### src/rtl/instruction_fetch_unit.sv
// Instruction fetch unit: issues one memory read per start request, captures the
// returned word for the instruction register and maintains the program counter.
module instruction_fetch_unit #(
  parameter logic [15:0] RESET_PC = 16'h0000,
  parameter int unsigned TIMEOUT  = 15
) (
  input  logic        CLK,
  input  logic        RST_N,
  input  logic        input_IF_start,
  input  logic        input_IF_PCWrite,
  input  logic [15:0] input_IF_PCTarget,
  input  logic [15:0] input_IF_MemRdata,
  input  logic        input_IF_MemReady,
  output logic        Output_IF_MemReq,
  output logic [15:0] Output_IF_MemAddr,
  output logic [15:0] Output_IF_Instru,
  output logic        Output_IF_IRWrite,
  output logic [15:0] Output_IF_PC,
  output logic [15:0] Output_IF_PCNext,
  output logic        Output_IF_Busy,
  output logic        Output_IF_Fault,
  output logic [1:0]  dbg_state
);

  // Memory handshake: MemReq is held high with MemAddr stable for the whole WAIT
  // state; the read completes on the first rising edge in WAIT with MemReady=1.
  typedef enum logic [1:0] {
    S_IDLE  = 2'd0,
    S_WAIT  = 2'd1,
    S_DONE  = 2'd2,
    S_FAULT = 2'd3
  } state_e;

  localparam logic [15:0] RESET_PC_EVEN = {RESET_PC[15:1], 1'b0};
  localparam logic [7:0]  TO_LAST       = 8'(TIMEOUT - 1);

  state_e      state_q, state_d;
  logic [15:0] pc_q, pc_d;
  logic [15:0] addr_q, addr_d;
  logic [15:0] instru_q, instru_d;
  logic [15:0] cap_pc_q, cap_pc_d;
  logic [7:0]  cnt_q, cnt_d;
  logic        pend_v_q, pend_v_d;
  logic [15:0] pend_t_q, pend_t_d;
  logic        req_q, req_d;
  logic        irw_q, irw_d;
  logic        fault_q, fault_d;
  logic [15:0] target;

  assign target = {input_IF_PCTarget[15:1], 1'b0};

  always_comb begin
    state_d  = state_q;
    pc_d     = pc_q;
    addr_d   = addr_q;
    instru_d = instru_q;
    cap_pc_d = cap_pc_q;
    cnt_d    = cnt_q;
    pend_v_d = pend_v_q;
    pend_t_d = pend_t_q;
    req_d    = 1'b0;
    irw_d    = 1'b0;
    fault_d  = fault_q;
    case (state_q)
      S_IDLE: begin
        if (input_IF_PCWrite) pc_d = target;
        if (input_IF_start) begin
          addr_d   = input_IF_PCWrite ? target : pc_q;
          cnt_d    = 8'd0;
          pend_v_d = 1'b0;
          req_d    = 1'b1;
          state_d  = S_WAIT;
        end
      end
      S_WAIT: begin
        req_d = 1'b1;
        // A redirect arriving mid-fetch is deferred; the latest target wins.
        if (input_IF_PCWrite) begin
          pend_v_d = 1'b1;
          pend_t_d = target;
        end
        if (input_IF_MemReady) begin
          instru_d = input_IF_MemRdata;
          cap_pc_d = addr_q;
          if (input_IF_PCWrite)  pc_d = target;
          else if (pend_v_q)     pc_d = pend_t_q;
          else                   pc_d = addr_q + 16'd2;
          pend_v_d = 1'b0;
          req_d    = 1'b0;
          irw_d    = 1'b1;
          state_d  = S_DONE;
        end else if (cnt_q == TO_LAST) begin
          pend_v_d = 1'b0;
          req_d    = 1'b0;
          fault_d  = 1'b1;
          state_d  = S_FAULT;
        end else begin
          cnt_d = cnt_q + 8'd1;
        end
      end
      S_DONE: begin
        if (input_IF_PCWrite) pc_d = target;
        state_d = S_IDLE;
      end
      S_FAULT: begin
        fault_d = 1'b1;
        if (input_IF_PCWrite) begin
          pc_d    = target;
          fault_d = 1'b0;
          state_d = S_IDLE;
        end
      end
      default: state_d = S_IDLE;
    endcase
  end

  always_ff @(posedge CLK or negedge RST_N) begin
    if (!RST_N) begin
      state_q  <= S_IDLE;
      pc_q     <= RESET_PC_EVEN;
      addr_q   <= 16'h0000;
      instru_q <= 16'h0000;
      cap_pc_q <= 16'h0000;
      cnt_q    <= 8'd0;
      pend_v_q <= 1'b0;
      pend_t_q <= 16'h0000;
      req_q    <= 1'b0;
      irw_q    <= 1'b0;
      fault_q  <= 1'b0;
    end else begin
      state_q  <= state_d;
      pc_q     <= pc_d;
      addr_q   <= addr_d;
      instru_q <= instru_d;
      cap_pc_q <= cap_pc_d;
      cnt_q    <= cnt_d;
      pend_v_q <= pend_v_d;
      pend_t_q <= pend_t_d;
      req_q    <= req_d;
      irw_q    <= irw_d;
      fault_q  <= fault_d;
    end
  end

  assign Output_IF_MemReq  = req_q;
  assign Output_IF_MemAddr = addr_q;
  assign Output_IF_Instru  = instru_q;
  assign Output_IF_IRWrite = irw_q;
  assign Output_IF_PC      = cap_pc_q;
  assign Output_IF_PCNext  = pc_q + 16'd2;
  assign Output_IF_Busy    = (state_q != S_IDLE);
  assign Output_IF_Fault   = fault_q;
  assign dbg_state         = state_q;

endmodule

### config.mk
export PLATFORM = asap7
export DESIGN_NAME = instruction_fetch_unit
export DESIGN_NICKNAME = d
export VERILOG_FILES = /design/src/rtl/instruction_fetch_unit.sv
export SDC_FILE = /design/constraint.sdc
export NUM_CORES = 1
export LEC_CHECK = 0
export BUFFER_PORTS_ARGS = -buffer_cell BUFx4_ASAP7_75t_R
export CAP_MARGIN = 20
export CORE_AREA = 1.5 1.5 17.4 9.7
export CORNER = TC
export CTS_CLUSTER_DIAMETER = 40
export DETAILED_ROUTE_END_ITERATION = 10
export DIE_AREA = 0 0 18.9 11.2
export PLACE_DENSITY_LB_ADDON = 0.08
export SYNTH_ARGS = -nofsm -noshare
export SYNTH_HDL_FRONTEND = slang
export SYNTH_SLANG_ARGS = --single-unit
### constraint.sdc
# times in ps, capacitances in fF
create_clock -name CLK -period 1000 [get_ports CLK]
set_input_delay 100 -clock CLK [delete_from_list [all_inputs] [get_ports CLK]]
set_output_delay 100 -clock CLK [all_outputs]
set_load 0.5 [all_outputs]
==> results.sh, run 1 <==
export IMPL_vias_per_cell=7.32
export IMPL_postCtsSetupBuffers=0
export IMPL_hpwl_um=1190
export IMPL_r2r_start="dbg_state[1]"
export IMPL_route_vias_total=5652
export IMPL_cts_sinks=93
export IMPL_cts_tree="done"
export IMPL_rsz0062_at_grt="false"
export IMPL_post_place_ws_ps=560
export IMPL_drtPass1Iterations=4
export IMPL_grt_overflow_total=0
export IMPL_setup_viol=0
export IMPL_ir_worst_vdd_v=0.00225
export IMPL_drive_gt1_share_pct=31.7
export IMPL_r2r_end="Output_IF_Instru[2]"
export IMPL_path_delay_family="simple AND/OR/NAND/NOR gates"
export IMPL_critPathLaunchType="register"
export IMPL_yosysSeqAreaShare_pct=46.9
export IMPL_relSlewSlack_pct=10.3
export IMPL_cts_hold_buf=0
export IMPL_cp_max_fo=6
export IMPL_crit_type="register to output pin"
export IMPL_cp_startpoint="pc_q[1]"
export IMPL_synthCells=533
export IMPL_switching_power_uw=210
export IMPL_dieArea_um2=212
export IMPL_path_buf_inv=1
export IMPL_layout_commonest_cell="BUFx4"
export IMPL_grt_max_degree=94
export IMPL_use_m4_pct=3.15
export IMPL_ant_nets=0
export IMPL_rows=29
export IMPL_area_delta_synth_final_pct=20.9
export IMPL_path_clk_slew_ps=29
export IMPL_cpMaxStageDelayCell="DFFASRHQNx1"
export IMPL_final_core_util_pct=73.1
export IMPL_busiest_layer="M2"
export IMPL_tightest_slew_ps=287
export IMPL_synthFlopType="DFFASRHQNx1"
export IMPL_setup_ws_ps=483
export IMPL_syn_cell_area_um2=75.2
export IMPL_r2r_setup_slack_ps=592
export IMPL_synth_area_top_cells="DFFASRHQNx1, AO21x1, NAND2x1, INVx1, OA211x2"
export IMPL_p_int_uw=366
export IMPL_setup_tns_final_ps=0
export IMPL_grt_pass1_wl_um=2600
export IMPL_post_cts_resized=0
export IMPL_clock_skew_ps=4.72
export IMPL_grt_usage_pct=9.61
export IMPL_leakagePower_uw=0.0629
export IMPL_hold_viol=0
export IMPL_clkPwrFrac_pct=11.8
export IMPL_required_ps=900
export IMPL_m3_usage_pct=17.0
export IMPL_first_global_vias=4966
export IMPL_cp_end_kind="output pin"
export IMPL_drv_cap=0
export IMPL_m2_usage_pct=24.7
export IMPL_clk_latency_ps=67
export IMPL_maxSlewViolCount=0
export IMPL_cts_buffers=9
export IMPL_combPwrFrac_pct=48.2
export IMPL_wirelength_um=1670
export IMPL_boundaryPins=107
export IMPL_async_flop_share_pct=100
export IMPL_place_congestion=0.555
export IMPL_fin_hold_ws_ps=52.2
export IMPL_ys_warn_count=1
export IMPL_clockRootBuffer="BUFx4"
export IMPL_fill_cells=662
export IMPL_start_util_pct=60.5
export IMPL_ctsLongestPathBuffers=2
export IMPL_p_total_uw=576
export IMPL_layout_min_cycle_time_ps=517
export IMPL_core_area_um2=124
export IMPL_power_frac_seq_pct=40.0
export IMPL_switching_share_pct=36.5
export IMPL_finalCritPeriodShare_pct=51.7
export IMPL_nets=746
export IMPL_max_clock_freq_ghz=1.93
export IMPL_cp_common_cell="OR5x1"
export IMPL_yosys_area_top_type="DFFASRHQNx1"
export IMPL_ys_ff_latch=93
export IMPL_die_y_um=11.2
export IMPL_synth_top_area_share_pct=46.9
export IMPL_reg2regPathDepth=6
export IMPL_wl_per_cell_um=2.16
export IMPL_powerDensity_nw_per_um2=6340
export IMPL_cp_cell_sequence="OR5x1 -> OR5x1 -> OR5x1 -> NOR2x1 -> XNOR2x2 -> BUFx4"
export IMPL_syn_avg_cell_area_um2=0.141
export IMPL_route_detailed_drc=0
export IMPL_critPathMaxStageDelay_ps=82
export IMPL_n_antenna_cell=0
export IMPL_status="completed"
export IMPL_drt_iter0_markers=156
export IMPL_cp_arrival_ps=417
export IMPL_die_w_um=18.9
export IMPL_synth_cell_types=35
export IMPL_port_buffers=105
export IMPL_final_cell_mix="BUFx4, DFFASRHQNx1, TIEHIx1"
export IMPL_htreeDepth=3
export IMPL_hold_path_class="input port to async pin"
==> per-layer routing <==
metal	vias up	wire length, um	part of all wire, %
M5	0	49	2.9
M1	2041	-	-
M6	0	0	0
M3	464	730	44
M7	-	0	0
M4	58	228	14
M2	3089	661	40
==> through the flow <==
stage	instance area (um^2)	std cells
final	90.9	772
after global routing	90.9	772
after CTS	90.9	772
after detailed placement	89.1	756
after global placement	89.1	756
after floorplan	79.2	625
==> registers in the layout, indices dropped and copies added, names as in the netlist <==
name,flops
Output_IF_PC,16
Output_IF_Fault,1
Output_IF_Instru,16
Output_IF_MemReq,1
pend_t_q,15
cnt_q,8
pend_v_q,1
Output_IF_IRWrite,1
pc_q,16
dbg_state,2
Output_IF_MemAddr,16
==> worst max path at each step <==
stage | to | slack, ps | cells after the start
after detailed placement | Output_IF_PCNext[15] | 560 | 6
after global placement | Output_IF_PCNext[15] | 561 | 6
after floorplan | Output_IF_PCNext[15] | 600 | 5
after global routing | Output_IF_PCNext[15] | 474 | 6
final | Output_IF_PCNext[15] | 483 | 6
after CTS | Output_IF_PCNext[15] | 483 | 6
==> worst reg2reg max path, stage delays in order (launching register included) <==
cell         delay (ps)
DFFASRHQNx1          98
INVx1                43
OR3x1                37
BUFx3                34
INVx2               103
AND2x2               56
AO21x1               18
==> kinds of logic after synthesis <==
| logic type | count (synthesis) | share of synthesized area, % |
|---|---|---|
| AOI/OAI and AO/OA | 151 | 22.0 |
| buffers and inverters | 114 | 8.30 |
| xor gates and xnor gates | 19 | 4.07 |
| other | 1 | 0.0582 |
| DFF | 93 | 46.9 |
| and+or+nand+nor | 155 | 18.7 |
==> cell usage after synthesis (6+ instances only) <==
library cell  count
DFFASRHQNx1      93
OA211x2          22
OAI21x1          11
BUFx2            28
OA21x2           23
OR5x1             6
INVx1            80
AO21x1           53
NAND2x1          43
AND3x1           12
OR3x1            22
OR4x1             6
XNOR2x2          13
AOI21x1          16
AND2x2           23
NOR2x1           27
OR2x2             8
==> area by class of cell <==
| type | count | area (um^2) | share of cell area, % |
|---|---|---|---|
| clock buffer | 12 | 1.47 | 1.62 |
| clock inverter | 4 | 0.350 | 0.385 |
| inverter | 80 | 3.51 | 3.87 |
| multi-input combinational | 325 | 33.7 | 37.0 |
| sequential | 93 | 35.3 | 38.8 |
| tap | 58 | 1.69 | 1.86 |
| tie | 93 | 4.07 | 4.47 |
| timing repair buffer | 107 | 10.9 | 12.0 |
==> power groups by stage <==
stage               registers, uW  clock network (uW)  logic [uW]
floorplan                     212                   0         205
global placement              232                   0         275
detailed placement            233                   0         278
CTS                           230                68.4         279
global route                  234                71.7         291
finish                        231                67.9         278
Power figures use the tool's default switching activity.
==> run 2: changes to the inputs <==
CORE_AREA = 1.5 1.5 17.9 10   (was 1.5 1.5 17.4 9.7)
DIE_AREA = 0 0 19.4 11.5   (was 0 0 18.9 11.2)
clock period = 500 ps   (was 1000 ps; I/O delays follow)
==> run 2 against run 1 <==
Against the previous run:
- critical path depth stayed put
- clock skew grew 0.30 ps
- worst hold slack worse by 43 ps
- routed wire length increased by 3.2%
- power grew 99%
- combinational power up 100%
- flip-flop and latch count is the same
- clock power is 91% higher
- largest cell class unchanged
- count of clock-buffer cells in the layout unchanged
- via count rose by 0.12%
- sequential share of layout area is 0.087 points lower
- utilization is 6.6 points lower
==> results.sh, run 2 (synthesis gave the netlist of run 1 again) <==
export IMPL_leakagePower_uw=0.0630
export IMPL_max_clock_freq_ghz=2.09
export IMPL_core_area_um2=137
export IMPL_wirelength_um=1720
export IMPL_powerDensity_nw_per_um2=12600
export IMPL_dpl_cell_area_um2=89.4
export IMPL_setup_viol=0
export IMPL_crit_type="register to output pin"
export IMPL_clk_latency_ps=66
export IMPL_layout_min_cycle_time_ps=479
export IMPL_path_clk_slew_ps=29
export IMPL_cts_buffers=9
export IMPL_port_buffers=105
export IMPL_cp_max_fo=6
export IMPL_drt_iter0_markers=184
export IMPL_first_global_vias=5155
export IMPL_status="completed"
export IMPL_combPwrFrac_pct=49.0
export IMPL_drv_cap=0
export IMPL_ctsLongestPathBuffers=2
export IMPL_route_vias_total=5659
export IMPL_post_cts_resized=0
export IMPL_hold_path_class="input port to register"
export IMPL_boundaryPins=107
export IMPL_layout_commonest_cell="BUFx4"
export IMPL_cts_tree="done"
export IMPL_drive_gt1_share_pct=31.8
export IMPL_clockRootBuffer="BUFx4"
export IMPL_clock_skew_ps=5.02
export IMPL_power_frac_seq_pct=39.7
export IMPL_relSlewSlack_pct=17.9
export IMPL_grt_pass1_wl_um=2730
export IMPL_nets=748
export IMPL_maxSlewViolCount=0
export IMPL_grt_usage_pct=9.35
export IMPL_ant_nets=0
export IMPL_postCtsSetupBuffers=0
export IMPL_grt_max_degree=94
export IMPL_vias_per_cell=7.27
export IMPL_place_congestion=0.611
export IMPL_dieArea_um2=223
export IMPL_fill_cells=740
export IMPL_p_total_uw=1150
export IMPL_tightest_slew_ps=263
export IMPL_dp_cells=762
export IMPL_final_cell_mix="BUFx4, DFFASRHQNx1, TIEHIx1"
export IMPL_ir_worst_vdd_v=0.00463
export IMPL_die_y_um=11.5
export IMPL_hold_viol=0
export IMPL_start_util_pct=54.9
export IMPL_final_cells=778
export IMPL_die_w_um=19.4
export IMPL_cts_sinks=93
export IMPL_cp_arrival_ps=429
export IMPL_required_ps=450
export IMPL_cts_hold_buf=0
export IMPL_register_area_um2=35.3
export IMPL_clkPwrFrac_pct=11.4
export IMPL_wl_per_cell_um=2.21
export IMPL_cp_end_kind="output pin"
export IMPL_drtPass1Iterations=4
export IMPL_switching_power_uw=419
export IMPL_area_delta_synth_final_pct=21.2
export IMPL_route_detailed_drc=0
export IMPL_hpwl_um=1270
export IMPL_p_int_uw=728
export IMPL_rows=31
export IMPL_htreeDepth=3
export IMPL_finalCritPeriodShare_pct=95.7
export IMPL_n_antenna_cell=0
export IMPL_fin_area_um2=91.1
export IMPL_rsz0062_at_grt="false"
export IMPL_critPathLaunchType="register"
export IMPL_final_core_util_pct=66.5
export IMPL_setup_tns_final_ps=0
export IMPL_switching_share_pct=36.5
export IMPL_grt_overflow_total=0
export IMPL_multi_input_area_um2=33.7
-- run 2: worst paths after layout --
check / start / endpoint / slack [ps] / cells past startpoint
worst max-delay path: pc_q[1] / Output_IF_PCNext[15] / 21 / 6
worst min-delay path: input_IF_PCTarget[9] / pend_t_q[9] / 9 / 2
worst max register to register: dbg_state[1] / cnt_q[7] / 140 / 6
worst min register to register: Output_IF_Fault / Output_IF_Fault / 59 / 1
max in group asynchronous: RST_N / pend_t_q[12] / 413 / 1
min in group asynchronous: RST_N / Output_IF_Instru[10] / 11 / 1
-- run 2: power groups by stage --
stage	Sequential (uW)	Combinational, uW	Clock (uW)
3_5_place_dp	462	563	0
5_1_grt	463	591	139
2_1_floorplan	425	409	0
4_1_cts	454	566	132
3_3_place_gp	459	558	0
6_report	455	562	130
-- run 2: stage by stage --
stage               hold slack, ps  worst slack, ps
floorplan                     28.8              150
global placement              59.8              104
detailed placement            60.8              100
CTS                           7.24             23.0
global route                  2.88             10.9
finish                        9.49             21.3
-- run 2: cell type report --
cell class / instances / share of cell area, %
clock buffer: 12 / 1.50
tap: 62 / 1.98
tie: 93 / 4.46
sequential: 93 / 38.7
multi-input combinational: 325 / 36.9
clock inverter: 4 / 0.400
inverter: 80 / 3.86
timing repair buffer: 109 / 12.1
-- run 2: layer usage --
metal / up-vias / GRT usage [%] / wire (um)
M7: - / 0 / 0
M2: 3045 / 22.9 / 650
M3: 488 / 16.4 / 741
M4: 80 / 4.15 / 255
M6: 0 / 0 / 0
M5: 0 / 2.75 / 76
M1: 2046 / - / -
-- run 2: worst max-delay path, stage by stage (launching register included) --
cell and delay (ps):
DFFASRHQNx1 82, OR5x1 64, OR5x1 70, OR5x1 65
NOR2x1 17, XNOR2x2 37, BUFx4 25
==> run 3: changes to the inputs <==
ABC_AREA = 1   (was unset)
CORE_AREA = 1.5 1.5 18.2 10.1   (was 1.5 1.5 17.9 10)
CTS_CLUSTER_DIAMETER = 10   (was 40)
DIE_AREA = 0 0 19.7 11.6   (was 0 0 19.4 11.5)
REMOVE_ABC_BUFFERS = 1   (was unset)
==> run 3 against run 2 <==
Against the previous run:
- count of clock-buffer cells in the layout up 1
- routed wire length increased by 1.6%
- utilization is 1.5 points higher
- design area rose by 4.3%
- combinational power increased by 21%
- global-route usage up 0.13 points
- synthesized area grew 4.3%
- flip-flop and latch count is the same
- worst setup slack improved by 61 ps
- critical path depth increased by 1
- register-to-register slack worse by 20 ps
- fmax up 15%
- critical path type unchanged
- largest power group unchanged
==> results.sh, run 3 <==
export IMPL_status="completed"
export IMPL_nets=813
export IMPL_relSlewSlack_pct=9.32
export IMPL_dp_cells=827
export IMPL_die_y_um=11.6
export IMPL_rsz0062_at_grt="false"
export IMPL_drtPass1Iterations=4
export IMPL_synth_area_top_cells="DFFASRHQNx1, AO21x1, NOR2x1, INVx1, AOI21x1"
export IMPL_synth_most_common_cell="INVx1"
export IMPL_synthCells=590
export IMPL_wl_per_cell_um=2.08
export IMPL_yosysSeqAreaShare_pct=44.9
export IMPL_max_clock_freq_ghz=2.39
export IMPL_required_ps=450
export IMPL_ir_worst_vdd_v=0.00507
export IMPL_route_detailed_drc=0
export IMPL_place_congestion=0.564
export IMPL_grt_pass1_wl_um=2800
export IMPL_start_util_pct=56.2
export IMPL_crit_type="register to output pin"
export IMPL_drt_iter0_markers=118
export IMPL_tightest_slew_ps=290
export IMPL_wirelength_um=1750
export IMPL_dieArea_um2=229
export IMPL_clockRootBuffer="BUFx4"
export IMPL_cts_hold_buf=0
export IMPL_powerDensity_nw_per_um2=13200
export IMPL_final_core_util_pct=68.0
export IMPL_syn_avg_cell_area_um2=0.133
export IMPL_cts_buffers=9
export IMPL_boundaryPins=107
export IMPL_vias_per_cell=6.90
export IMPL_synth_top_cells_by_count="INVx1, DFFASRHQNx1, AO21x1"
export IMPL_setup_tns_final_ps=0
export IMPL_critPathLaunchType="register"
export IMPL_post_cts_resized=0
export IMPL_fin_area_um2=95.0
export IMPL_ctsLongestPathBuffers=2
export IMPL_yosys_area_top_type="DFFASRHQNx1"
export IMPL_htreeDepth=3
export IMPL_async_flop_share_pct=100
export IMPL_drive_gt1_share_pct=25.3
export IMPL_cp_startpoint="pc_q[1]"
export IMPL_n_antenna_cell=0
export IMPL_hpwl_um=1280
export IMPL_ant_nets=0
export IMPL_route_vias_total=5803
export IMPL_cp_arrival_ps=368
export IMPL_cts_sinks=93
export IMPL_cp_end_kind="output pin"
export IMPL_maxSlewViolCount=0
export IMPL_path_clk_slew_ps=26
export IMPL_drv_cap=0
export IMPL_clk_latency_ps=65
export IMPL_first_global_vias=5355
export IMPL_layout_min_cycle_time_ps=418
export IMPL_core_area_um2=140
export IMPL_cp_max_fo=5
export IMPL_ys_ff_latch=93
export IMPL_die_w_um=19.7
export IMPL_p_total_uw=1250
export IMPL_grt_usage_pct=9.48
export IMPL_finalCritPeriodShare_pct=83.5
export IMPL_layout_commonest_cell="BUFx4"
export IMPL_hold_path_class="input port to async pin"
export IMPL_final_cells=841
export IMPL_dpl_cell_area_um2=93.5
export IMPL_grt_max_degree=94
export IMPL_grt_overflow_total=0
export IMPL_area_delta_synth_final_pct=21.1
export IMPL_clock_skew_ps=4.46
export IMPL_leakagePower_uw=0.0637
export IMPL_cts_tree="done"
export IMPL_rows=31
export IMPL_port_buffers=105
export IMPL_final_cell_mix="BUFx4, INVx1, DFFASRHQNx1, TIEHIx1, AO21x1"
export IMPL_synthFlopType="DFFASRHQNx1"
export IMPL_syn_cell_area_um2=78.5
export IMPL_postCtsSetupBuffers=0
export IMPL_setup_viol=0
export IMPL_synth_cell_types=30
export IMPL_r2r_start="dbg_state[0]"
export IMPL_hold_viol=0
export IMPL_ys_warn_count=1
export IMPL_synth_top_area_share_pct=44.9
## run 3: path summary, 6_finish.rpt
| path | slack, ps | to | depth (start not counted) |
|---|---|---|---|
| max in group asynchronous | 401 | pc_q[3] | 1 |
| max reg2reg | 120 | cnt_q[3] | 9 |
| max | 82 | Output_IF_PCNext[15] | 7 |
| min in group CLK | 10 | Output_IF_Instru[13] | 2 |
| min reg2reg | 58 | cnt_q[2] | 1 |
| min | 8 | Output_IF_Instru[5] | 1 |
## run 3: cells by family after synthesis
family	share of synthesized area (%)
other	0.0557
buffers and inverters	8.64
XOR/XNOR	3.68
AND/OR/NAND/NOR	19.4
flip-flops	44.9
AO/OA/AOI/OAI	23.3
## run 3: layout make-up
class	count	area (um^2)
Inverter	106	4.77
Clock inverter	1	0.0729
Tap cell	62	1.81
Sequential cell	93	35.3
Tie cell	93	4.07
Timing Repair Buffer	110	11.2
Multi-Input combinational cell	363	36.4
Fill cell	764	44.6
Clock buffer	13	1.44
## run 3: report_power, final
part	internal [uW]	switching [uW]
sequential	355	94.2
combinational	354	325
clock	52.3	69.9
## run 3: critical path, stage by stage, from the launching register on
cell,delay (ps)
DFFASRHQNx1,80
NOR2x1,34
NAND2x1,40
NOR3x1,34
NAND3x1,31
NOR2x1,21
XOR2x2,37
BUFx4,23
## run 3: per-stage QoR
stage          worst slack (ps)  hold slack (ps)
5_1_grt                    65.7             3.88
6_report                   82.4             8.46
4_1_cts                    78.8             7.75
3_5_place_dp                119             58.8
3_3_place_gp                125             58.3
2_1_floorplan             -74.6             28.8
## run 3: routing by layer
layer	wire length, um	track usage, %
M4	227	3.22
M3	785	17.4
M6	0	0
M2	676	23.8
M5	61	2.07
M7	0	0
